## config.mk

```make
export PLATFORM = asap7
export DESIGN_NAME = mux4_rr_arbiter
export DESIGN_NICKNAME = d
export VERILOG_FILES = /design/src/rtl/mux4_rr_arbiter.sv
export SDC_FILE = /design/constraint.sdc
export NUM_CORES = 1
export LEC_CHECK = 0
export ABC_AREA = 1
export BUFFER_PORTS_ARGS = -buffer_cell BUFx2_ASAP7_75t_R
export CELL_PAD_IN_SITES_DETAIL_PLACEMENT = 0
export CELL_PAD_IN_SITES_GLOBAL_PLACEMENT = 1
export CORE_MARGIN = 1.5
export CORE_UTILIZATION = 40
export CORNER = WC
export CTS_CLUSTER_DIAMETER = 40
export DETAILED_ROUTE_END_ITERATION = 12
export PLACE_DENSITY_LB_ADDON = 0.1
export SYNTH_ARGS = -nofsm -noshare
export SYNTH_HDL_FRONTEND = slang
export SYNTH_SLANG_ARGS = --single-unit
export TNS_END_PERCENT = 1
```

## constraint.sdc

```tcl
# times in ps, capacitances in fF
create_clock -name clk -period 990 [get_ports clk]
set_input_delay 49.5 -clock clk [delete_from_list [all_inputs] [get_ports clk]]
set_output_delay 49.5 -clock clk [all_outputs]
set_load 2 [all_outputs]
```

## src/rtl/mux4_rr_arbiter.sv

```systemverilog
// Round-robin arbiter that owns the select of a shared mux4_1 datapath.
// Grants are registered; a hold limit forces rotation only while others are waiting.
module mux4_rr_arbiter #(
    parameter int unsigned MAX_HOLD = 4,
    parameter int unsigned CNT_W    = 3
) (
    input  logic       clk,
    input  logic       reset,
    input  logic [3:0] req,
    output logic [3:0] gnt,
    output logic [1:0] S,
    output logic       busy
);

    localparam logic [0:0] StIdle  = 1'b0;
    localparam logic [0:0] StGrant = 1'b1;

    localparam logic [CNT_W-1:0] CntMax = CNT_W'(MAX_HOLD - 1);

    logic [0:0]       state_q, state_d;
    logic [1:0]       ptr_q, ptr_d;
    logic [CNT_W-1:0] cnt_q, cnt_d;
    logic [3:0]       gnt_q, gnt_d;
    logic [1:0]       s_q, s_d;

    logic [3:0] others;
    logic [1:0] nxt;

    // First set bit of v, searching base, base+1, ... modulo 4.
    function automatic logic [1:0] rr_pick(input logic [3:0] v, input logic [1:0] base);
        logic [1:0] idx;
        rr_pick = base;
        for (int i = 3; i >= 0; i--) begin
            idx = base + 2'(i);
            if (v[idx]) rr_pick = idx;
        end
    endfunction

    assign others = req & ~gnt_q;
    assign nxt    = s_q + 2'd1;

    always_comb begin
        state_d = state_q;
        ptr_d   = ptr_q;
        cnt_d   = cnt_q;
        gnt_d   = gnt_q;
        s_d     = s_q;
        unique case (state_q)
            StIdle: begin
                if (req != 4'b0000) begin
                    state_d = StGrant;
                    s_d     = rr_pick(req, ptr_q);
                    gnt_d   = 4'b0001 << rr_pick(req, ptr_q);
                    cnt_d   = '0;
                end
            end
            StGrant: begin
                if (!req[s_q] || (others != 4'b0000 && cnt_q == CntMax)) begin
                    ptr_d = nxt;
                    cnt_d = '0;
                    if (others != 4'b0000) begin
                        s_d   = rr_pick(others, nxt);
                        gnt_d = 4'b0001 << rr_pick(others, nxt);
                    end else begin
                        state_d = StIdle;
                        gnt_d   = 4'b0000;
                    end
                end else if (cnt_q != CntMax) begin
                    // Saturates when uncontested so a late requester waits at most one cycle.
                    cnt_d = cnt_q + CNT_W'(1);
                end
            end
            default: state_d = StIdle;
        endcase
    end

    always_ff @(posedge clk) begin
        if (reset) begin
            state_q <= StIdle;
            ptr_q   <= 2'd0;
            cnt_q   <= '0;
            gnt_q   <= 4'b0000;
            s_q     <= 2'd0;
        end else begin
            state_q <= state_d;
            ptr_q   <= ptr_d;
            cnt_q   <= cnt_d;
            gnt_q   <= gnt_d;
            s_q     <= s_d;
        end
    end

    assign gnt  = gnt_q;
    assign S    = s_q;
    assign busy = |gnt_q;

endmodule
```

## asap7_excerpts/config.mk

```make
# Some lines of asap7/config.mk
# A value set with ?= is a default, which the design's own settings replace.
export DONT_USE_CELLS          = *x1p*_ASAP7* *xp*_ASAP7*
export DONT_USE_CELLS          += SDF* ICG*
export IO_PLACER_H             ?= M4
export IO_PLACER_V             ?= M5
export PLACE_DENSITY ?= 0.60
export MIN_ROUTING_LAYER       ?= M2
export MIN_CLK_ROUTING_LAYER   ?= M4
export MAX_ROUTING_LAYER       ?= M7
```

## asap7_excerpts/tech.lef

```lef
# Some lines of asap7/lef/asap7_tech_1x_201209.lef
LAYER M1
  TYPE ROUTING ;
  DIRECTION VERTICAL ;
  PITCH 0.036 ;
  WIDTH 0.018 ;
END M1
LAYER M2
  TYPE ROUTING ;
  DIRECTION HORIZONTAL ;
  WIDTH 0.018 ;
  PITCH 0.045 0.036 ;
END M2
LAYER M3
  TYPE ROUTING ;
  DIRECTION VERTICAL ;
  PITCH 0.036 ;
  WIDTH 0.018 ;
END M3
LAYER M4
  TYPE ROUTING ;
  DIRECTION HORIZONTAL ;
  PITCH 0.048 ;
  WIDTH 0.024 ;
END M4
LAYER M5
  TYPE ROUTING ;
  DIRECTION VERTICAL ;
  PITCH 0.048 ;
  WIDTH 0.024 ;
END M5
LAYER M6
  TYPE ROUTING ;
  DIRECTION HORIZONTAL ;
  PITCH 0.064 ;
  WIDTH 0.032 ;
END M6
LAYER M7
  TYPE ROUTING ;
  DIRECTION VERTICAL ;
  PITCH 0.064 ;
  WIDTH 0.032 ;
  TYPE ROUTING ;
  DIRECTION VERTICAL ;
END M7
# Some lines of asap7/lef/asap7sc7p5t_28_R_1x_220121a.lef
SITE asap7sc7p5t
  CLASS CORE ;
  SIZE 0.054 BY 0.270 ;
END asap7sc7p5t
```

## asap7_excerpts/setRC.tcl

```tcl
# Some lines of asap7/setRC.tcl
# Resistance in kohm and capacitance in fF, per um of wire. Final timing uses extracted values instead.
set_layer_rc -layer M2 -resistance 4.62311E-02 -capacitance 1.84542E-01
set_layer_rc -layer M3 -resistance 3.63251E-02 -capacitance 1.53955E-01
set_layer_rc -layer M4 -resistance 2.03083E-02 -capacitance 1.89434E-01
set_layer_rc -layer M5 -resistance 1.93005E-02 -capacitance 1.71593E-01
set_layer_rc -layer M6 -resistance 1.18619E-02 -capacitance 1.76146E-01
set_layer_rc -layer M7 -resistance 1.25311E-02 -capacitance 1.47030E-01
set_wire_rc -signal -resistance 3.23151E-02 -capacitance 1.73323E-01
set_wire_rc -clock -resistance 5.13971E-02 -capacitance 1.44549E-01
```

## asap7_excerpts/cells.lib

```liberty
/* An excerpt, not the whole library; the values are those that the flow read. Cells: for some kinds
   of gate, the type with the most instances after synthesis of the first run. It also covers part
   of the worst setup path after synthesis of the first run. Delay tables are given for some arcs of
   that path, cut to the rows and columns near its slews and loads. Units and nominal conditions,
   the same in each file, are given once. Other cells, attributes and tables are omitted. */
/* asap7/lib/NLDM/asap7sc7p5t_AO_RVT_SS_nldm_211120.lib.gz */
library (asap7sc7p5t_AO_RVT_SS_nldm_211120) {
  delay_model : table_lookup;
  capacitive_load_unit (1,ff);
  leakage_power_unit : "1pW";
  time_unit : "1ps";
  voltage_unit : "1V";
  nom_temperature : 100;
  nom_voltage : 0.63;
  operating_conditions (PVT_0P63V_100C) {
    process : 1;
    temperature : 100;
    voltage : 0.63;
  }
  lu_table_template (delay_template_7x7_x1) {
    variable_1 : input_net_transition;
    variable_2 : total_output_net_capacitance;
  }
  cell (AOI21x1_ASAP7_75t_R) {
    area : 0.11664;
    leakage_power () {
      value : 1808.77;
    }
    pin (Y) {
      direction : output;
      function : "(!A1 * !B) + (!A2 * !B)";
      timing () {
        related_pin : "A2";
        timing_sense : negative_unate;
        timing_type : combinational;
        cell_rise (delay_template_7x7_x1) {
          index_1 ("20, 40, 80");
          index_2 ("0.36, 0.72, 1.44");
          values ( \
            "16.424, 18.8221, 23.4439", \
            "19.9613, 22.8421, 28.1972", \
            "24.6821, 28.2825, 34.9589" \
          );
        }
      }
    }
    pin (A1) {
      direction : input;
      capacitance : 1.02945;
    }
    pin (A2) {
      direction : input;
      capacitance : 0.885352;
    }
    pin (B) {
      direction : input;
      capacitance : 1.06635;
    }
  }
}
/* asap7/lib/NLDM/asap7sc7p5t_OA_RVT_SS_nldm_211120.lib.gz */
library (asap7sc7p5t_OA_RVT_SS_nldm_211120) {
  lu_table_template (delay_template_7x7_x1) {
    variable_1 : input_net_transition;
    variable_2 : total_output_net_capacitance;
  }
  cell (OA21x2_ASAP7_75t_R) {
    area : 0.10206;
    pin (Y) {
      direction : output;
      function : "(A1 * B) + (A2 * B)";
      timing () {
        related_pin : "A1";
        timing_sense : positive_unate;
        timing_type : combinational;
        cell_rise (delay_template_7x7_x1) {
          index_1 ("20, 40, 80");
          index_2 ("1.44, 2.88");
          values ( \
            "35.1807, 40.9632", \
            "41.7221, 47.4843", \
            "52.1148, 57.9889" \
          );
        }
      }
    }
    pin (A1) {
      direction : input;
      capacitance : 0.513005;
    }
    pin (A2) {
      direction : input;
      capacitance : 0.542924;
    }
    pin (B) {
      direction : input;
      capacitance : 0.531608;
    }
  }
  cell (OAI21x1_ASAP7_75t_R) {
    area : 0.11664;
    leakage_power () {
      value : 1909.21;
    }
    pin (Y) {
      direction : output;
      function : "(!A1 * !A2) + (!B)";
    }
    pin (A1) {
      direction : input;
      capacitance : 1.02824;
    }
    pin (A2) {
      direction : input;
      capacitance : 0.874367;
    }
    pin (B) {
      direction : input;
      capacitance : 1.16756;
    }
  }
}
/* asap7/lib/NLDM/asap7sc7p5t_SIMPLE_RVT_SS_nldm_211120.lib.gz */
library (asap7sc7p5t_SIMPLE_RVT_SS_nldm_211120) {
  lu_table_template (delay_template_7x7_x1) {
    variable_1 : input_net_transition;
    variable_2 : total_output_net_capacitance;
  }
  cell (NAND2x1_ASAP7_75t_R) {
    area : 0.08748;
    leakage_power () {
      value : 1019.9;
    }
    pin (Y) {
      direction : output;
      function : "(!A) + (!B)";
    }
    pin (A) {
      direction : input;
      capacitance : 0.924899;
    }
    pin (B) {
      direction : input;
      capacitance : 0.924444;
    }
  }
  cell (NAND2x2_ASAP7_75t_R) {
    area : 0.1458;
    pin (Y) {
      direction : output;
      function : "(!A) + (!B)";
      timing () {
        related_pin : "B";
        timing_sense : negative_unate;
        timing_type : combinational;
        cell_rise (delay_template_7x7_x1) {
          index_1 ("20, 40");
          index_2 ("1.44, 2.88");
          values ( \
            "17.7064, 22.496", \
            "23.2688, 29.5775" \
          );
        }
      }
    }
    pin (A) {
      direction : input;
      capacitance : 1.79122;
    }
    pin (B) {
      direction : input;
      capacitance : 1.91095;
    }
  }
  cell (NOR2x1_ASAP7_75t_R) {
    area : 0.08748;
    leakage_power () {
      value : 1352.53;
    }
    pin (Y) {
      direction : output;
      function : "(!A * !B)";
    }
    pin (A) {
      direction : input;
      capacitance : 0.940205;
    }
    pin (B) {
      direction : input;
      capacitance : 0.955654;
    }
  }
  cell (OR2x2_ASAP7_75t_R) {
    area : 0.08748;
    pin (Y) {
      direction : output;
      function : "(A) + (B)";
      timing () {
        related_pin : "B";
        timing_sense : positive_unate;
        timing_type : combinational;
        cell_rise (delay_template_7x7_x1) {
          index_1 ("20, 40");
          index_2 ("1.44, 2.88");
          values ( \
            "30.8943, 36.2329", \
            "37.8395, 43.1584" \
          );
        }
      }
    }
    pin (A) {
      direction : input;
      capacitance : 0.473034;
    }
    pin (B) {
      direction : input;
      capacitance : 0.486821;
    }
  }
}
```

Word-level counts from Yosys, hierarchy flattened
Index checks and enable logic that the tools add are counted.
{"block": "op_classes", "n_addsub": 8, "n_lt_le_gt_ge": 9, "n_eq_ne": 6, "shift": 2, "mux": 44, "n_bitwise": 3, "n_reduce_logical": 10}
{"cell": "< comparator 2 x 3 -> 1 bit, second input constant", "n": 9}
{"cell": "2-to-1 mux 2 bit", "n": 13}
{"cell": "binary-select mux 1 bit (select 2 bit)", "n": 9}
{"cell": "2-to-1 mux 1 bit", "n": 12}
{"cell": "2-to-1 mux 4 bit", "n": 3}
{"cell": "2-to-1 mux 3 bit", "n": 3}
{"cell": "adder 2 bit, second input constant", "n": 4}
{"cell": "one-hot mux 4 bit (2 select lines)", "n": 1}
{"cell": "nonzero test 4 bit", "n": 2}
{"cell": "<< shifter 1 x 2 -> 4 bit, first input constant", "n": 2}
{"cell": "adder 2 x 1 -> 2 bit, second input constant", "n": 3}
{"cell": "one-hot mux 3 bit (2 select lines)", "n": 1}
{"cell": "AND reduction 2 bit", "n": 3}
{"cell": "bitwise AND 4 bit", "n": 1}
{"cell": "inequality test 2 x 1 -> 1 bit, second input constant", "n": 2}
{"cell": "inverter 4 bit", "n": 1}
{"cell": "one-hot mux 2 bit (2 select lines)", "n": 1}
{"cell": "OR reduction 4 bit", "n": 1}
{"cell": "adder 3 x 1 -> 3 bit, second input constant", "n": 1}
{"cell": "equality test 3 x 2 -> 1 bit, second input constant", "n": 1}
{"cell": "inequality test 3 x 1 -> 1 bit, second input constant", "n": 1}
{"cell": "inequality test 3 x 2 -> 1 bit, second input constant", "n": 1}
{"cell": "AND reduction 3 bit", "n": 1}
{"cell": "inequality test 2 bit, second input constant", "n": 1}
{"cell": "other kinds (5)", "n": 5}
{"block": "totals", "register_bits": 12, "input_bits": 6, "elab_cells": 87}

Logic depth before layout (Yosys ltp)
Gate-level depths: netlist of the first run.
{"block": "depth", "depth_word": 15, "mapped_depth": 12, "depth_no_buf": 11}

Worst setup path before layout of the first run
OpenSTA, ideal clock, no wires.
{"block": "synth_timing", "path_type": "flip-flop to flip-flop", "startpoint": "register gnt_q[0], in the netlist gnt[0]", "endpoint": "register s_q[0], in the netlist S[0]", "setup_time_ps": 30.0, "arrival_ps": 389.8, "required_time_ps": 960.0, "path_slack_ps": 570.2, "path_stages_with_launch": 9, "path_buffers": 0, "period_less_slack_ps": 419.8, "path_cell_list": "DFFHQNx1 NAND2x1 AND4x1 OA21x2 NAND2x2 NAND2x2 OR2x2 NOR2x1 AOI21x1"}
{"block": "synth_between", "elab_chain_len": 11, "elab_cells_between_ends": 23, "cone_classes": "eq/ne (2); mux (15); bitwise (2); reduce/logical (4)"}
{"element": "start: declaration", "line_no": "23", "rtl": "logic [3:0] gnt_q, gnt_d;"}
{"element": "start signal: assignment", "line_no": "88", "rtl": "gnt_q <= gnt_d;"}
{"element": "inverter 4 bit (*)", "line_no": "39", "rtl": "assign others = req & ~gnt_q;"}
{"element": "bitwise AND 4 bit (*)", "line_no": "39"}
{"element": "binary-select mux 1 bit (select 2 bit)", "line_no": "35", "rtl": "if (v[idx]) rr_pick = idx;"}
{"element": "2-to-1 mux 1 bit (implied by the code)", "line_no": "35"}
{"element": "2-to-1 mux 2 bit (4 in series)", "line_no": "35"}
{"element": "2-to-1 mux 2 bit", "line_no": "61", "rtl": "if (others != 4'b0000) begin"}
{"element": "2-to-1 mux 2 bit", "line_no": "58", "rtl": "if (!req[s_q] || (others != 4'b0000 && cnt_q == CntMax)) begin"}
{"element": "one-hot mux 2 bit (2 select lines)", "line_no": "48", "rtl": "unique case (state_q)"}
{"element": "end signal: assignment", "line_no": "83", "rtl": "s_q <= 2'd0;"}
{"element": "end signal: assignment", "line_no": "89", "rtl": "s_q <= s_d;"}
{"element": "end: declaration", "line_no": "24", "rtl": "logic [1:0] s_q, s_d;"}
Every way passes the cells marked *; elsewhere a longest branch is shown, timed or not. The select of a mux whose other input is x is not followed.
A chain may end at the register's enable or synchronous reset.

Final worst setup path of the first run
{"block": "layout_timing", "startpoint": "register s_q[0], in the netlist S[0]", "endpoint": "register gnt_q[1], in the netlist gnt[1]"}
{"block": "layout_between", "elab_chain_len": 15, "elab_cells_between_ends": 29, "cone_classes": "add/sub (4); eq/ne (1); shift (1); mux (20); reduce/logical (3)"}
{"element": "adder 2 x 1 -> 2 bit", "line_no": "40", "rtl": "assign nxt = s_q + 2'd1;"}
{"element": "adder 2 bit", "line_no": "34", "rtl": "idx = base + 2'(i);"}
{"element": "binary-select mux 1 bit (select 2 bit)", "line_no": "35"}
{"element": "2-to-1 mux 1 bit (implied by the code)", "line_no": "35"}
{"element": "2-to-1 mux 2 bit (4 in series)", "line_no": "35"}
{"element": "2-to-1 mux 2 bit", "line_no": "61"}
{"element": "2-to-1 mux 2 bit", "line_no": "58"}
{"element": "2-to-1 mux 2 bit", "line_no": "48"}
{"element": "<< shifter 1 x 2 -> 4 bit", "line_no": "63", "rtl": "gnt_d = 4'b0001 << rr_pick(others, nxt);"}
{"element": "2-to-1 mux 4 bit", "line_no": "61"}
{"element": "2-to-1 mux 4 bit", "line_no": "58"}
{"element": "one-hot mux 4 bit (2 select lines)", "line_no": "48"}
Several ways; a longest one is shown, not always the timed one. The select of a mux whose other input is x is not followed.

Cells and area after synthesis of the first run, for the excerpt's cell types
{"lib_cell": "NOR2x1", "n": 28, "area_um2": 2.449}
{"lib_cell": "AOI21x1", "n": 27, "area_um2": 3.149}
{"lib_cell": "OAI21x1", "n": 20, "area_um2": 2.333}
{"lib_cell": "NAND2x1", "n": 19, "area_um2": 1.662}
{"lib_cell": "NAND2x2", "n": 7, "area_um2": 1.021}
{"lib_cell": "OA21x2", "n": 4, "area_um2": 0.408}
{"lib_cell": "OR2x2", "n": 1, "area_um2": 0.087}
{"lib_cell": "other types (25)", "n": 96, "area_um2": 12.874}
{"lib_cell": "all cells", "n": 202, "area_um2": 23.984}

Cell delays on the worst setup path before layout of the first run
OpenSTA, ideal clock, no wires.
{"block": "synth_launch", "path_type": "flip-flop to flip-flop", "launch_clk_at_ps": 0.0}
{"lib_cell": "DFFHQNx1", "arc": "CLK -> QN", "edges": "rise -> fall", "input_transition_ps": 0.0, "fanout": 5, "output_load_fF": 6.64, "arc_delay_ps": 112.3, "t_out_ps": 112.3}
{"lib_cell": "NAND2x1", "arc": "A -> Y", "edges": "fall -> rise", "input_transition_ps": 89.7, "fanout": 2, "output_load_fF": 1.48, "arc_delay_ps": 46.3, "t_out_ps": 158.6}
{"lib_cell": "AND4x1", "arc": "D -> Y", "edges": "rise -> rise", "input_transition_ps": 51.1, "fanout": 3, "output_load_fF": 1.58, "arc_delay_ps": 58.9, "t_out_ps": 217.5}
{"lib_cell": "OA21x2", "arc": "A1 -> Y", "edges": "rise -> rise", "input_transition_ps": 35.3, "fanout": 2, "output_load_fF": 2.87, "arc_delay_ps": 45.9, "t_out_ps": 263.4}
{"lib_cell": "NAND2x2", "arc": "B -> Y", "edges": "rise -> fall", "input_transition_ps": 29.0, "fanout": 6, "output_load_fF": 5.81, "arc_delay_ps": 27.1, "t_out_ps": 290.5}
{"lib_cell": "NAND2x2", "arc": "B -> Y", "edges": "fall -> rise", "input_transition_ps": 35.7, "fanout": 2, "output_load_fF": 1.61, "arc_delay_ps": 22.8, "t_out_ps": 313.3}
{"lib_cell": "OR2x2", "arc": "B -> Y", "edges": "rise -> rise", "input_transition_ps": 30.9, "fanout": 3, "output_load_fF": 2.80, "arc_delay_ps": 39.7, "t_out_ps": 353.0}
{"lib_cell": "NOR2x1", "arc": "B -> Y", "edges": "rise -> fall", "input_transition_ps": 26.6, "fanout": 1, "output_load_fF": 0.88, "arc_delay_ps": 18.1, "t_out_ps": 371.1}
{"lib_cell": "AOI21x1", "arc": "A2 -> Y", "edges": "fall -> rise", "input_transition_ps": 26.1, "fanout": 1, "output_load_fF": 0.52, "arc_delay_ps": 18.7, "t_out_ps": 389.8}
{"block": "synth_capture", "arrival_ps": 389.8, "required_time_ps": 960.0, "path_slack_ps": 570.2}

==> results of run 1 <==
routing by layer:
| layer | global-route usage, % | vias to the layer above |
|---|---|---|
| M7 | 0 | - |
| M6 | 0 | 0 |
| M5 | 0.8856 | 0 |
| M4 | 0.7843 | 7 |
| M3 | 10.34 | 43 |
| M2 | 10.78 | 875 |
| M1 | - | 658 |
cells in the mapped netlist, drive strengths merged:
master | number | area (um2)
AOI211 | 1 | 0.1750
AO21 | 10 | 0.8894
NOR2 | 30 | 2.741
BUF | 15 | 2.274
OA211 | 2 | 0.2333
OR5 | 1 | 0.1312
OR4 | 1 | 0.1021
AOI21 | 27 | 3.149
OAI22 | 1 | 0.1458
INV | 26 | 1.298
OR2 | 1 | 0.08748
OA21 | 4 | 0.4082
OAI21 | 20 | 2.333
NAND2 | 26 | 2.683
NOR3 | 1 | 0.1604
XNOR2 | 1 | 0.1604
XOR2 | 2 | 0.3208
AND2 | 6 | 0.5249
NAND3 | 13 | 2.479
AND4 | 1 | 0.1021
AND3 | 1 | 0.08748
DFFHQN | 12 | 3.499
layout make-up:
type	count	area, um2
flip-flops and latches	12	3.499
well taps	56	1.633
inverters	26	1.298
repair buffers	13	0.9477
multi-input cells	149	16.91
clock buffers	4	0.3353
fillers	320	33.75
power groups by stage:
stage / registers [mW] / clock network (mW) / logic, mW
2_1_floorplan: 0.0228 / 0 / 0.101
3_3_place_gp: 0.0281 / 0 / 0.100
3_5_place_dp: 0.0280 / 0 / 0.100
4_1_cts: 0.0275 / 0.00786 / 0.101
5_1_grt: 0.0280 / 0.00827 / 0.105
6_report: 0.0274 / 0.00767 / 0.0999
through the flow:
stage / util [%] / instances / total power, mW / hold slack (ps)
3_3_place_gp: 41.61 / 256 / 0.1285 / 80.73
5_1_grt: 42.18 / 260 / 0.1415 / 17.85
6_report: 42.18 / 260 / 0.1350 / 18.84
3_5_place_dp: 41.61 / 256 / 0.1285 / 80.77
4_1_cts: 42.18 / 260 / 0.1361 / 17.54
2_1_floorplan: - / 202 / 0.1241 / 76.17
registers in the layout, indices dropped and copies added (netlist names):
name,cells
state_q,1
gnt,4
ptr_q,2
S,2
cnt_q,3
final timing paths:
| kind | from | endpoint | slack, ps | depth (start not counted) |
|---|---|---|---|---|
| setup / recovery | S[0] | gnt[1] | 458 | 10 |
| hold / removal | reset | state_q | 19 | 2 |
| setup reg to reg | S[0] | gnt[1] | 458 | 10 |
| hold reg to reg | cnt_q[2] | cnt_q[2] | 82 | 1 |
cells by family (layout without fill, tap and decap cells):
family                 Yosys count  after routing
AND/OR/NAND/NOR                 81             81
buffers and inverters           41             43
AO/OA/AOI/OAI                   65             65
flip-flops                      12             12
XOR/XNOR                         3              3
==> summary.md, run 1 <==
| Metric | Value |
|---|---|
| Status | complete, no violations |
| P&R area growth vs syn | 2.675% |
| Slew Limit Fails | 0 |
| DP Wirelength | 357.1 um |
| Setup crit end kind | register |
| Clk Latency, worst-skew pair | slightly above 60 ps |
| Worst slew pin tran | a little under 200 ps |
| Final setup violation count | 0 |
| Critical-path top delay cell | DFFHQNx1 |
| M4 wire length | 16 um |
| Initial Util | 41.08% |
| Clock network power share | 5.7% |
| Seq/Total Area, Yosys | 14.59% |
| M3 WL | 222 um |
| Vias | roughly 1,600 |
| Most common cell after layout, fill and taps aside | NOR2x1 |
| TritonCTS Sinks | 12 |
| Final Hold Fails | 0 |
| Iter 0 DRT Violations | 16 |
| Pwr Density | between 5000 and 6000 nW/um2 |
| Seq cells post-synth | 12 |
| Final GP Congestion | about 0.54 |
| Pre-CTS WS | 458.8 ps |
| TNS Setup | 0 ps |
| Syn Std Cell Area | 23.98 um2 |
| Switching Power | ~0.076 mW |
| Detailed-route wire length | 424 um |
| Cell family with most CP delay | flip-flops |
| Total CTS buffers | 3 |
| Antenna Cells | 0 |
| Commonest non-fill, non-tap cells in the layout | NOR2x1, AOI21x1, OAI21x1 |
| Critical path launch point type | register |
| Worst hold path class | input port to register |
| PostCTS Resize Cnt | 0 |
| Hold-fix buffers, CTS | 0 |
| Maximum vdd ir drop | between 0.0008 and 0.0009 V |
| Top sig layer | M5 |
| Average cell area after synthesis | roughly 0.12 um2 |
| Worst-path fanout max | 10 |
| Share of cells above drive strength 1 | 26.96% |
| CP Class | register to register |
| Largest net degree at the start of global routing | 12 |
| Adder-cell share of the synthesized area | 0% |
| TritonRoute pass-1 iters | 2 |
| Synth warn | 1 |
| Die area | between 100 and 150 um2 |
| Clock skew | ~4.8 ps |
| # port buffers | 12 |
| Maximum clock path buffer count | 2 |
| I/O Pins | 13 |
| P_leak | 237.2 nW |
| DR DRC count | 0 |
| Final ANT Viol Nets | 0 |
| Die height | between 10 and 15 um |
| Yosys cell types | 32 |
| Fin area | 24.63 um2 |
| Simple-Gate Fraction of Synth Area | a little under two fifths |
| Post-Place Cell Area | 24.29 um2 |
| CP Data Required Time | 1034 ps |
| Sw Share | 56.03% |
| Int Power | 0.05911 mW |
| Core box area | 58.38 um2 |
| CP cell instances | BUFx2 -> XOR2x2 -> AO21x2 -> INVx2 -> NOR2x2 -> INVx2 -> OAI21x1 -> AOI21x1 -> NAND3x1 -> AOI21x1 |
| First-pass GRT wire length | 715 um |
| Reg power frac | about a fifth |
| Max_slew headroom | around two fifths |
| Vias per cell | 6.088 |
| Xor/xnor share of the synthesized area | under 10% |
| Grt ovf | 0 |
| Vias in the first global route | 1,522 |
| Worst-path clk slew | 37 ps |
| DRT M2 WL | around 180 um |
| Fin crit period | 532.5 ps |
| Clk root buf | BUFx2 |
| CP max stage delay | 137 ps |
| Compound-gate portion of the synthesized area | 30.58% |
| Largest family of logic cells by synthesized area | simple AND/OR/NAND/NOR gates |
| Fmax | 1.878 GHz |
| Final WS setup | 457.5 ps |
| WL per Instance | 1.631 um |
| Comb power frac | 74.0% |
| Max H-tree Level | 1 |
| RSZ-0062 raised after global routing | no |
| Synthesized instance count | 202 |
| Mapped Nets | 208 |
| Worst path bufs/invs | 3 |
| Die W | 10.74 um |
| Max_cap viols | 0 |
| Final period util | 53.78% |
| CTS tree | built |
| Row cnt | 28 |
| Post-CTS setup buffers | 0 |
| WP data arrival | 577 ps |
| GRT Util Overall | 4.762% |
| Nets | 211 |
Note: power is estimated with default switching activity, not from simulation.
==> run 2, diff against run 1 <==
==> constraint.sdc (replaced) <==
# times in ps, capacitances in fF
create_clock -name clk -period 516 [get_ports clk]
set_input_delay 25.8 -clock clk [delete_from_list [all_inputs] [get_ports clk]]
set_output_delay 25.8 -clock clk [all_outputs]
set_load 2 [all_outputs]
==> run 2 against run 1 <==
  * Register-to-register slack got worse by 400 ps
  * Highest routed layer unchanged
  * Total power grew 97%
  * Clock power grew 98%
  * Critical endpoint is now gnt[3]
  * Critical path depth shrank 1
  * Largest cell class unchanged
  * Critical path type unchanged
==> summary.md, run 2 (synthesis results as in run 1) <==
| Metric | Value |
|---|---|
| Status | complete, no violations |
| Max FFs per register | 4 |
| M4 wire length | 18 um |
| Detailed-route wire length | 452 um |
| DRT M2 WL | 189 um |
| Share of cells above drive strength 1 | 29.72% |
| Final GP Congestion | 0.5322 |
| Row cnt | 28 |
| Post-CTS setup buffers | 0 |
| Hold WS | 13.78 ps |
| Commonest non-fill, non-tap cells in the layout | NOR2x1, AOI21x1, BUFx2 |
| FILL cells | roughly 330 |
| DR DRC count | 0 |
| Max_cap viols | 0 |
| Clock network power share | 5.7% |
| TritonCTS Sinks | 12 |
| Grt ovf | 0 |
| WL per Instance | roughly 1.7 um |
| Core box area | 58.38 um2 |
| Total CTS buffers | 3 |
| Switching Power | 0.1478 mW |
| Antenna Cells | 0 |
| Clk Latency, worst-skew pair | approximately 62 ps |
| Vias in the first global route | 1,564 |
| Nets | around 220 |
| Worst-path clk slew | 38 ps |
| I/O Pins | 13 |
| Maximum vdd ir drop | 0.001743 V |
| Int Power | 0.1178 mW |
| Max H-tree Level | 1 |
| Clock skew | 4.705 ps |
| Worst hold path class | input port to register |
| RSZ-0062 raised after global routing | no |
| Most common cell after layout, fill and taps aside | NOR2x1 |
| M3 WL | around 230 um |
| Final period util | 88.89% |
| Die area | 115.4 um2 |
| Reg power frac | 16.3% |
| Fin crit period | 458.7 ps |
| Iter 0 DRT Violations | 24 |
| First-pass GRT wire length | 756 um |
| Critical path launch point type | register |
| CP Class | register to register |
| Sw Share | 55.60% |
| P&R area growth vs syn | 5.472% |
| GRT Util Overall | between 5 and 6% |
| Vias | 1,621 |
| Vias per cell | 6.049 |
| Comb power frac | a little under 80% |
| Final setup violation count | 0 |
| Worst-path fanout max | 8 |
| CP Data Required Time | 557 ps |
| Final Hold Fails | 0 |
| Max_slew headroom | between 50 and 60% |
| Final WS setup | 57.31 ps |
| Clk root buf | BUFx2 |
| Pre-CTS WS | 57.20 ps |
| Fmax | approximately 2.2 GHz |
| TNS Setup | 0 ps |
| WP data arrival | 500 ps |
| # port buffers | 12 |
| Die height | 10.74 um |
| Die W | 10.74 um |
| TritonRoute pass-1 iters | 3 |
| CTS tree | built |
| Initial Util | between 40% and 50% |
| PostCTS Resize Cnt | 0 |
| Largest net degree at the start of global routing | 17 |
| P_leak | 249.3 nW |
| Pwr Density | about 11,000 nW/um2 |
| Worst slew pin tran | 151.1 ps |
| Maximum clock path buffer count | 2 |
| DP Wirelength | slightly below 400 um |
| Setup crit end kind | register |
| Slew Limit Fails | 0 |
| Final ANT Viol Nets | 0 |
## run 2: power by group through the flow
stage	clock network [mW]	registers, mW	logic (mW)
6_report	0.0152	0.0434	0.207
5_1_grt	0.0163	0.0440	0.219
4_1_cts	0.0154	0.0435	0.209
3_5_place_dp	0	0.0444	0.208
3_3_place_gp	0	0.0445	0.207
2_1_floorplan	0	0.0437	0.194
## run 2: cell type report
| class | instances | area (um2) | area share, % |
|---|---|---|---|
| Multi-Input combinational cell | 149 | 16.91 | 66.86 |
| Timing Repair Buffer | 21 | 1.618 | 6.398 |
| Sequential cell | 12 | 3.499 | 13.83 |
| Inverter | 26 | 1.298 | 5.130 |
| Tap cell | 56 | 1.633 | 6.455 |
| Clock buffer | 4 | 0.3353 | 1.326 |
## run 2: path summary, 6_finish.rpt
kind	start	to	slack, ps	cells past startpoint
hold reg to reg	cnt_q[2]	cnt_q[2]	82	1
setup / recovery	S[1]	gnt[3]	57	9
hold / removal	reset	state_q	14	3
setup reg to reg	S[1]	gnt[3]	57	9
## run 2: repair_timing
item / in CTS / in global routing
endpoints found under the hold margin: 2 / 0
endpoints found under the setup margin: 0 / 0
hold buffers: 1 / 0
## run 2: per-layer routing
metal / track usage [%] / vias to the layer above / part of all wire [%]
M7: 0 / - / 0
M6: 0 / 0 / 0
M5: 1.365 / 0 / 2.4
M4: 0.4635 / 10 / 4.0
M3: 10.59 / 54 / 51
M2: 11.96 / 884 / 42
M1: - / 673 / -
## run 2: critical path: stages, from the launching register on
cell and delay (ps):
DFFHQNx1 144, XOR2x2 72, AO21x2 56, INVx2 20, NOR2x2 19, INVx2 14, OAI21x1 18, AOI21x1 40
NAND3x1 30, AOI21x1 21
## run 2: per-stage QoR
step | total power, mW | instance area (um2) | utilization (%) | instances
floorplan | 0.2379 | 23.98 | - | 202
detailed placement | 0.2528 | 24.89 | 42.63 | 263
finish | 0.2658 | 25.30 | 43.33 | 268
global route | 0.2792 | 25.30 | 43.33 | 268
CTS | 0.2680 | 25.30 | 43.33 | 268
global placement | 0.2520 | 24.89 | 42.63 | 263
==> run 3, diff against run 2 <==
--- a/config.mk
+++ b/config.mk
@@ -14,6 +14,7 @@
 export CORNER = WC
 export CTS_CLUSTER_DIAMETER = 40
 export DETAILED_ROUTE_END_ITERATION = 12
+export MAX_ROUTING_LAYER = M5
 export PLACE_DENSITY_LB_ADDON = 0.1
 export SYNTH_ARGS = -nofsm -noshare
 export SYNTH_HDL_FRONTEND = slang
==> run 3 against run 2 <==
  * Sequential share of layout area unchanged
  * Total power about the same
  * Critical path depth increased by 1
  * Critical path type unchanged
  * Hold slack improved by 1.2 ps
  * Flip-flop and latch count unchanged
  * Clock skew decreased by 0.26 ps
  * Fmax decreased by 0.25%
  * Routed wire length decreased by 0.44%
  * Worst setup slack got worse by 1.2 ps
  * Utilization unchanged
  * Clock-buffer cell count unchanged
  * Die area unchanged
==> summary.md, run 3 (synthesis results as in run 1) <==
| Metric | Value |
|---|---|
| Total CTS buffers | 3 |
| DP Wirelength | 384.4 um |
| FILL cells | about 340 |
| Worst R2R End | S[0] |
| Max_slew headroom | 53.86% |
| CTS tree | built |
| Non-filler cells in the finished layout | 268 |
| Max_cap viols | 0 |
| Final setup violation count | 0 |
| Core box area | 58.38 um2 |
| Worst-path clk slew | 38 ps |
| Initial Util | 41.08% |
| Share of cells above drive strength 1 | 29.72% |
| Antenna Cells | 0 |
| DR DRC count | 0 |
| M4 wire length | 18 um |
| Grt ovf | 0 |
| Most common cell after layout, fill and taps aside | NOR2x1 |
| CP Class | register to register |
| Clk root buf | BUFx2 |
| P&R area growth vs syn | 5.472% |
| Die W | 10.74 um |
| Crit path from | ptr_q[0] |
| Status | complete, no violations |
| Final GP Congestion | 0.5817 |
| Hold WS | 15.01 ps |
| Slew Limit Fails | 0 |
| Vias in the first global route | approximately 1,600 |
| Die height | around 11 um |
| Maximum clock path buffer count | 2 |
| Clk Latency, worst-skew pair | 62 ps |
| TNS Setup | 0 ps |
| First-pass GRT wire length | 758 um |
| Final WS setup | around 56 ps |
| # port buffers | 12 |
| Detailed-route wire length | about 450 um |
| Final ANT Viol Nets | 0 |
| Nets | 219 |
| Setup crit end kind | register |
| Iter 0 DRT Violations | 21 |
| Final period util | approximately nine tenths |
| Pwr Density | 10,500 nW/um2 |
| Largest net degree at the start of global routing | 17 |
| Critical path launch point type | register |
| GRT Util Overall | 6.599% |
| RSZ-0062 raised after global routing | no |
| Final Hold Fails | 0 |
| R2r startpoint | ptr_q[0] |
| WL per Instance | 1.679 um |
| Row cnt | 28 |
| Placed insts | ~260 |
| Worst slew pin tran | 147.6 ps |
| Depth of the most critical reg-to-reg path | 10 |
| Fin crit period | around 460 ps |
| Max H-tree Level | 1 |
| Pre-CTS WS | between 50 and 60 ps |
| I/O Pins | 13 |
| CP Data Required Time | 562 ps |
| P_leak | ~250 nW |
| TritonRoute pass-1 iters | 3 |
| Min-delay src | reset |
| Max FFs per register | 4 |
| Flop-to-flop setup slack | around 56 ps |
| DRT M2 WL | ~190 um |
| WP data arrival | between 500 and 600 ps |
| Commonest non-fill, non-tap cells in the layout | NOR2x1, AOI21x1, BUFx2 |
| Clock skew | approximately 4.4 ps |
| TritonCTS Sinks | 12 |
| Die area | 115.4 um2 |
| Fmax | 2.175 GHz |
| Vias per cell | a little over 6 |
| Post-CTS setup buffers | 0 |
| Worst-path fanout max | 8 |
| CP endpoint | S[0] |
| Vias | 1,632 |
| Maximum vdd ir drop | 0.001846 V |
| M3 WL | 226 um |
| Worst hold path class | input port to register |
==> run 3: cell counts in the layout (fill, tap and decap cells not counted) <==
No cell type changed its count.
==> run 3: what timing repair did <==
item | 4_1_cts | 5_1_grt
hold buffers | 1 | 0
gates resized for setup | 0 | 0
endpoints found under the hold margin | 2 | 0
==> run 3: final cells by class <==
| cell class | count | area, um2 | share of cell area [%] |
|---|---|---|---|
| multi-input combinational | 149 | 16.91 | 66.86 |
| tap | 56 | 1.633 | 6.455 |
| sequential | 12 | 3.499 | 13.83 |
| timing repair buffer | 21 | 1.618 | 6.398 |
| clock buffer | 4 | 0.3353 | 1.326 |
| inverter | 26 | 1.298 | 5.130 |
==> run 3: where the power goes <==
group / switching (mW) / total, mW / internal, mW
registers: 0.00924 / 0.0434 / 0.0341
logic: 0.131 / 0.207 / 0.0762
clock network: 0.00769 / 0.0151 / 0.00738
total: 0.148 / 0.266 / 0.118
==> run 3: routing by layer <==
layer  part of all wire (%)  global-route usage [%]
M3                       50                   10.62
M7                        0                       -
M2                       43                   11.87
M4                      4.0                  0.4635
M6                        0                       -
M5                      2.7                   1.402
==> run 3: worst min path at each step <==
| stage | cells after the start | end |
|---|---|---|
| after CTS | 3 | state_q |
| after global placement | 2 | state_q |
| after floorplan | 2 | state_q |
| final | 3 | state_q |
| after detailed placement | 2 | state_q |
| after global routing | 3 | state_q |
==> run 3: stage by stage <==
stage | total power [mW] | cell area [um2] | utilization [%]
detailed placement | 0.2528 | 24.89 | 42.63
finish | 0.2657 | 25.30 | 43.33
global route | 0.2792 | 25.30 | 43.33
global placement | 0.2519 | 24.89 | 42.63
floorplan | 0.2379 | 23.98 | -
CTS | 0.2679 | 25.30 | 43.33
==> run 3: critical path, stage by stage (launching register included) <==
cell	delay [ps]
DFFHQNx1	133
INVx2	50
NAND2x1	38
AOI21x1	28
NOR2x1	34
OAI21x1	26
AOI21x1	23
NAND2x1	21
AOI21x1	37
NOR2x1	30
AOI21x1	20
